--- src/rtl/lzc_stream_gen.sv ---
// lzc_stream_gen
// Stimulus generator for the leading-zero counter: given a requested zero
// count it emits a WORD-byte stream (MSB first) whose leading-zero count
// equals the clamped request, and exports that count for a scoreboard.
// Optional feature macro: LZC_GEN_LFSR_EN (filler bits from an 8-bit LFSR;
// when undefined all filler bits are zero and i_seed is unused).
module lzc_stream_gen #(
  parameter int WIDTH = 8,
  parameter int WORD  = 16
) (
  input  logic             i_clk,
  input  logic             i_rst,
  input  logic             i_start,
  input  logic [8:0]       i_req_zeros,
  input  logic             i_req_mode,
  input  logic [7:0]       i_seed,
  input  logic             i_stall,
  output logic             o_ivalid,
  output logic [WIDTH-1:0] o_data,
  output logic             o_mode,
  output logic [8:0]       o_exp_zeros,
  output logic             o_busy,
  output logic             o_done
);

  localparam logic [8:0] TOTAL_BITS = 9'(WORD * WIDTH);
  localparam logic [8:0] BYTE_BITS  = 9'(WIDTH);
  localparam logic [8:0] LAST_K     = 9'(WORD - 1);

  typedef enum logic [1:0] {IDLE, SEND, FIN} state_t;

  state_t           r_state;
  logic [8:0]       r_rem;
  logic [8:0]       r_k;
  logic             r_placed;
  logic             r_last;
  logic             r_stall;

  logic [8:0]       w_clamp;
  logic             w_full;
  logic             w_placing;
  logic [8:0]       w_pos;
  logic [WIDTH-1:0] w_filler;
  logic [WIDTH-1:0] w_byte;
  logic             w_advance;

  assign w_clamp   = (i_req_zeros > TOTAL_BITS) ? TOTAL_BITS : i_req_zeros;
  assign w_full    = (r_rem >= BYTE_BITS);
  assign w_placing = !r_placed && !w_full;
  assign w_pos     = BYTE_BITS - 9'd1 - r_rem;
  assign w_advance = (r_state == SEND) && !r_stall && !r_last;

`ifdef LZC_GEN_LFSR_EN
  logic [7:0] r_lfsr;
  logic       w_lfsr_fb;

  assign w_lfsr_fb = r_lfsr[7] ^ r_lfsr[5] ^ r_lfsr[4] ^ r_lfsr[3];

  // Filler LFSR: reseeded on an accepted start, steps once per emitted byte
  always_ff @(posedge i_clk) begin
    if (i_rst) begin
      r_lfsr <= 8'hA5;
    end else if (r_state == IDLE && i_start) begin
      r_lfsr <= (i_seed == 8'h00) ? 8'hA5 : i_seed;
    end else if (w_advance) begin
      r_lfsr <= {r_lfsr[6:0], w_lfsr_fb};
    end
  end

  // Filler bit i takes LFSR bit i, so a b-bit field uses the low b bits
  always_comb begin
    w_filler = '0;
    for (int i = 0; i < WIDTH; i++) begin
      w_filler[i] = r_lfsr[i % 8];
    end
  end
`else
  logic w_unused_seed;

  assign w_unused_seed = ^i_seed;
  assign w_filler      = '0;
`endif

  // Next byte: zeros while a full byte of zeros remains, then the marker
  // byte with the one-bit at WIDTH-1-rem, then pure filler
  always_comb begin
    w_byte = '0;
    for (int i = 0; i < WIDTH; i++) begin
      if (r_placed) begin
        w_byte[i] = w_filler[i];
      end else if (w_full) begin
        w_byte[i] = 1'b0;
      end else if (9'(i) == w_pos) begin
        w_byte[i] = 1'b1;
      end else if (9'(i) < w_pos) begin
        w_byte[i] = w_filler[i];
      end else begin
        w_byte[i] = 1'b0;
      end
    end
  end

  // Stream FSM with registered outputs; stall is registered so it acts one
  // edge after it is sampled, and is only captured while streaming
  always_ff @(posedge i_clk) begin
    if (i_rst) begin
      r_state     <= IDLE;
      r_rem       <= '0;
      r_k         <= '0;
      r_placed    <= 1'b0;
      r_last      <= 1'b0;
      r_stall     <= 1'b0;
      o_ivalid    <= 1'b0;
      o_data      <= '0;
      o_mode      <= 1'b0;
      o_exp_zeros <= '0;
      o_busy      <= 1'b0;
      o_done      <= 1'b0;
    end else begin
      case (r_state)
        IDLE: begin
          o_ivalid <= 1'b0;
          o_done   <= 1'b0;
          r_stall  <= 1'b0;
          if (i_start) begin
            r_state     <= SEND;
            o_busy      <= 1'b1;
            o_exp_zeros <= w_clamp;
            r_rem       <= w_clamp;
            o_mode      <= i_req_mode;
            r_k         <= '0;
            r_placed    <= 1'b0;
            r_last      <= 1'b0;
          end
        end
        SEND: begin
          r_stall <= i_stall;
          if (r_stall) begin
            o_ivalid <= 1'b0;
          end else if (r_last) begin
            r_state  <= FIN;
            o_ivalid <= 1'b0;
            o_done   <= 1'b1;
          end else begin
            o_ivalid <= 1'b1;
            o_data   <= w_byte;
            r_k      <= r_k + 9'd1;
            if (w_full && !r_placed) begin
              r_rem <= r_rem - BYTE_BITS;
            end
            if (w_placing) begin
              r_placed <= 1'b1;
            end
            r_last <= (r_k == LAST_K) || (o_mode && w_placing);
          end
        end
        FIN: begin
          r_state <= IDLE;
          r_stall <= 1'b0;
          o_done  <= 1'b0;
          o_busy  <= 1'b0;
        end
        default: begin
          r_state  <= IDLE;
          o_ivalid <= 1'b0;
          o_busy   <= 1'b0;
          o_done   <= 1'b0;
        end
      endcase
    end
  end

endmodule

--- config.mk ---
export PLATFORM = ihp-sg13g2
export DESIGN_NAME = lzc_stream_gen
export DESIGN_NICKNAME = d
export VERILOG_FILES = /design/src/rtl/lzc_stream_gen.sv
export SDC_FILE = /design/constraint.sdc
export NUM_CORES = 1
export LEC_CHECK = 0
export BUFFER_PORTS_ARGS = -buffer_cell sg13g2_buf_4
export CORE_ASPECT_RATIO = 1.4
export CORE_MARGIN = 20
export CORE_UTILIZATION = 40
export CTS_CLUSTER_DIAMETER = 100
export CTS_CLUSTER_SIZE = 7
export DETAILED_ROUTE_END_ITERATION = 8
export SETUP_SLACK_MARGIN = 0.2
export SYNTH_ARGS = -nofsm -noshare
export SYNTH_HDL_FRONTEND = slang
export SYNTH_SLANG_ARGS = --single-unit
--- constraint.sdc ---
create_clock -name i_clk -period 1.2 [get_ports i_clk]
set_input_delay 0.24 -clock i_clk [delete_from_list [all_inputs] [get_ports i_clk]]
set_output_delay 0.24 -clock i_clk [all_outputs]
set_load 0.1 [all_outputs]
==> impl_metrics.py <==
metrics = {
    "routing": {
        "wl_per_cell_um": 19.7,
        "routed_via_density": 5.02,
        "wl_mm": 6.54,
        "drt_iter0_drc": 78,
        "via_count": 1668,
        "detail-route-antenna-nets": 0,
        "drc": 0,
        "first_pass_iters": 4,
    },
    "critical_path": {
        "timing.rr.end": "r_rem[7]$_SDFFE_PP0P_",
        "r2r-start": "r_state[0]$_SDFFE_PP0P_",
        "end_kind": "flop",
        "ff2ff_setup_slack_ns": 0.13,
        "required_ns": 1.31,
        "cp_data_arrival_time_ns": 1.18,
        "crit_path_max_fanout": 8,
        "startpoint_type": "flop",
        "reg2regPathDepth": 7,
        "critPathKind": "reg -> reg",
    },
    "finish": {
        "nNetsFinal": 351,
        "area_growth_pct": 32.5,
        "layout-drive-gt1-share": 0.244,
        "diodes": 0,
        "fill_cells": 515,
        "final_util": 0.555,
    },
    "timing": {
        "fin_crit_sh": 0.893,
        "clock_skew_ns": 0.00384,
        "fmax_ghz": 0.933,
        "setup_tns_ns": 0,
        "relSlewSlack": 0.924,
        "drv_slew": 0,
        "tightestPinTransition_ns": 0.190,
        "drv_fanout": 0,
        "rsz0062_at_grt": "yes",
        "fin_crit_ns": 1.07,
        "setup_violations": 0,
        "finalHoldViolCount": 0,
    },
    "synthesis": {
        "synth-seq-cells": 43,
        "netlist_area_sq_mm": 0.00375,
        "ys_warn_count": 1,
        "synth_seq_area_share": 0.562,
        "synth_most_common_cell": "dfrbpq_1",
        "synth.top_cell.area_share": 0.562,
        "ys_top_cells_by_area": "dfrbpq_1 56%, nor2_1 4.6%, a22oi_1 4.1%, nand2_1 3.9%, xnor2_1 3.5%",
        "synthFlopType": "dfrbpq_1",
        "syn_inst": 219,
        "synth_cell_type_count": 31,
        "syn-mean-instance-area_sq_um": 17.1,
        "synth_top_area_cell": "dfrbpq_1",
        "synth_commonest_cells": "43 x dfrbpq_1, 24 x nor2_1, 20 x nand2_1, 18 x inv_1, 14 x a22oi_1",
    },
    "power_and_ir_drop": {
        "p_per_area_mw_per_mm2": 616,
        "vdd_drop_max_mv": 4.74,
        "power_leakage_nw": 270,
    },
    "global_routing": {
        "gr-total-overflow": 0,
        "antenna_found_initial": 0,
        "grt.total_usage": 0.0508,
        "grt_pass1_vias": 1665,
        "grt_pass1_wl_mm": 10.4,
        "grt_max_degree": 9,
    },
    "placed_design": {
        "io_buffers": 33,
        "place.gp.congestion": 0.461,
        "dpl.hpwl_mm": 5.05,
    },
    "clocking": {
        "cts_buffers": 9,
        "cts_tree": "built",
        "cts_htree_levels": 3,
        "clock_latency_ns": 0.23,
        "cts.sinks": 43,
        "root_buffer": "buf_4",
        "clk_pin_slew_ns": 0.05,
        "cts_max_path_buffers": 2,
    },
    "job": {
        "maxCapViolCount": 0,
    },
    "floorplanning": {
        "core-area_sq_mm": 0.00894,
        "die-area_sq_mm": 0.0188,
        "placementRows": 29,
        "ioPinCount": 43,
        "chipWidth_um": 122,
        "die_y_um": 155,
        "initial_core_util": 0.419,
        "taps": 0,
    },
    "hold_path": {
        "whs_path_depth": 3,
        "hold_class": "in -> reg",
        "holdPathEnd": "o_exp_zeros[4]$_SDFFE_PP0P_",
        "worstHoldStart": "i_req_zeros[4]",
    },
    "run_status": {
        "status": "finished, final reports clean",
    },
}
metal layers:
layer   wire length [um]  share of wire  track usage  vias to the layer above
Metal1                 -              -            -                      947
Metal2              3940           0.60        0.138                      704
Metal3              2510           0.38       0.0722                       17
Metal4                86          0.013            0                        0
Metal5                 0              0            0                        -
state kept, by name, indices dropped and copies added (netlist names):
| signal | count |
|---|---|
| o_done | 1 |
| r_rem | 9 |
| r_k | 9 |
| o_exp_zeros | 8 |
| o_busy | 1 |
| r_stall | 1 |
| o_data | 8 |
| o_mode | 1 |
| r_placed | 1 |
| o_ivalid | 1 |
| r_state | 2 |
| r_last | 1 |
worst max path at each step:
stage                                        from                     end  slack, ns  cells after the start
after floorplan             r_rem[4]$_SDFFE_PP0P_  o_data[0]$_SDFFE_PP0P_       0.20                      5
after global placement    r_state[0]$_SDFFE_PP0P_  o_data[6]$_SDFFE_PP0P_       0.07                      5
after detailed placement  r_state[0]$_SDFFE_PP0P_     r_k[6]$_SDFFE_PP0P_       0.04                      6
after CTS                   r_rem[3]$_SDFFE_PP0P_  o_data[3]$_SDFFE_PP0P_       0.14                      5
after global routing      r_state[0]$_SDFFE_PP0P_   r_rem[7]$_SDFFE_PP0P_       0.05                      7
final                     r_state[0]$_SDFFE_PP0P_   r_rem[7]$_SDFFE_PP0P_       0.13                      7
metrics by stage:
step / total power, W / setup slack, ns / instance area (sq um) / instances / hold slack [ns]
floorplan: 0.00232 / 0.205 / 4050 / 261 / 0.263
global placement: 0.00243 / 0.0706 / 4610 / 306 / 0.274
detailed placement: 0.00243 / 0.0384 / 4610 / 306 / 0.280
CTS: 0.00306 / 0.140 / 4850 / 326 / 0.193
global route: 0.00318 / 0.0528 / 4970 / 332 / 0.180
finish: 0.00306 / 0.128 / 4970 / 332 / 0.201
critical path, stage by stage (launching register included):
cell and delay, ns:
dfrbpq_2 0.21, nor2b_2 0.14, a22oi_1 0.11, buf_2 0.11, a21oi_2 0.14, buf_1 0.11, o21ai_1 0.05, a21oi_1 0.07
cells by family after synthesis:
| family | synth area share |
|---|---|
| xor+xnor | 0.0387 |
| compound gates | 0.113 |
| other cells | 0.00387 |
| buf+inv | 0.0436 |
| flops | 0.562 |
| simple gates | 0.229 |
| mux | 0.00968 |
layout by cell type, fill, tap and decap left out, drive strengths merged:
cell and instances:
xor2 1, nand4 1, buf 73, tielo 1, nor2 24, a21oi 12
nor3 13, or2 4, a21o 2, nor2b 8, mux2 2, dfrbpq 43
nor4 5, nand2 22, a221oi 1, xnor2 9, and4 1, nand3 2
and2 6, or3 1, nand2b 8, o21ai 13, a22oi 14, tiehi 43
inv 23
repair_timing:
| action | 4_1_cts | 5_1_grt |
|---|---|---|
| resized for setup | 12 | 18 |
| setup buffers | 6 | 6 |
| endpoints found under the setup margin | 32 | 35 |
| hold buffers | 0 | 0 |
| pin swaps | 13 | 6 |
layout make-up:
type	instances	area, sq um	share of cell area
Sequential cell	43	2120	0.427
Multi-Input combinational cell	149	1520	0.307
Timing Repair Buffer	64	749	0.151
Tie cell	44	319	0.0643
Clock buffer	9	131	0.0263
Inverter	18	98.0	0.0197
Clock inverter	5	27.2	0.00548
where the power goes:
| group | internal (W) | switching, W | total (W) |
|---|---|---|---|
| clock | 0.000288 | 0.000328 | 0.000616 |
| sequential | 0.00200 | 0.0000273 | 0.00203 |
| combinational | 0.000167 | 0.000246 | 0.000413 |
| total | 0.00246 | 0.000601 | 0.00306 |
Power figures use the tool's default switching activity.
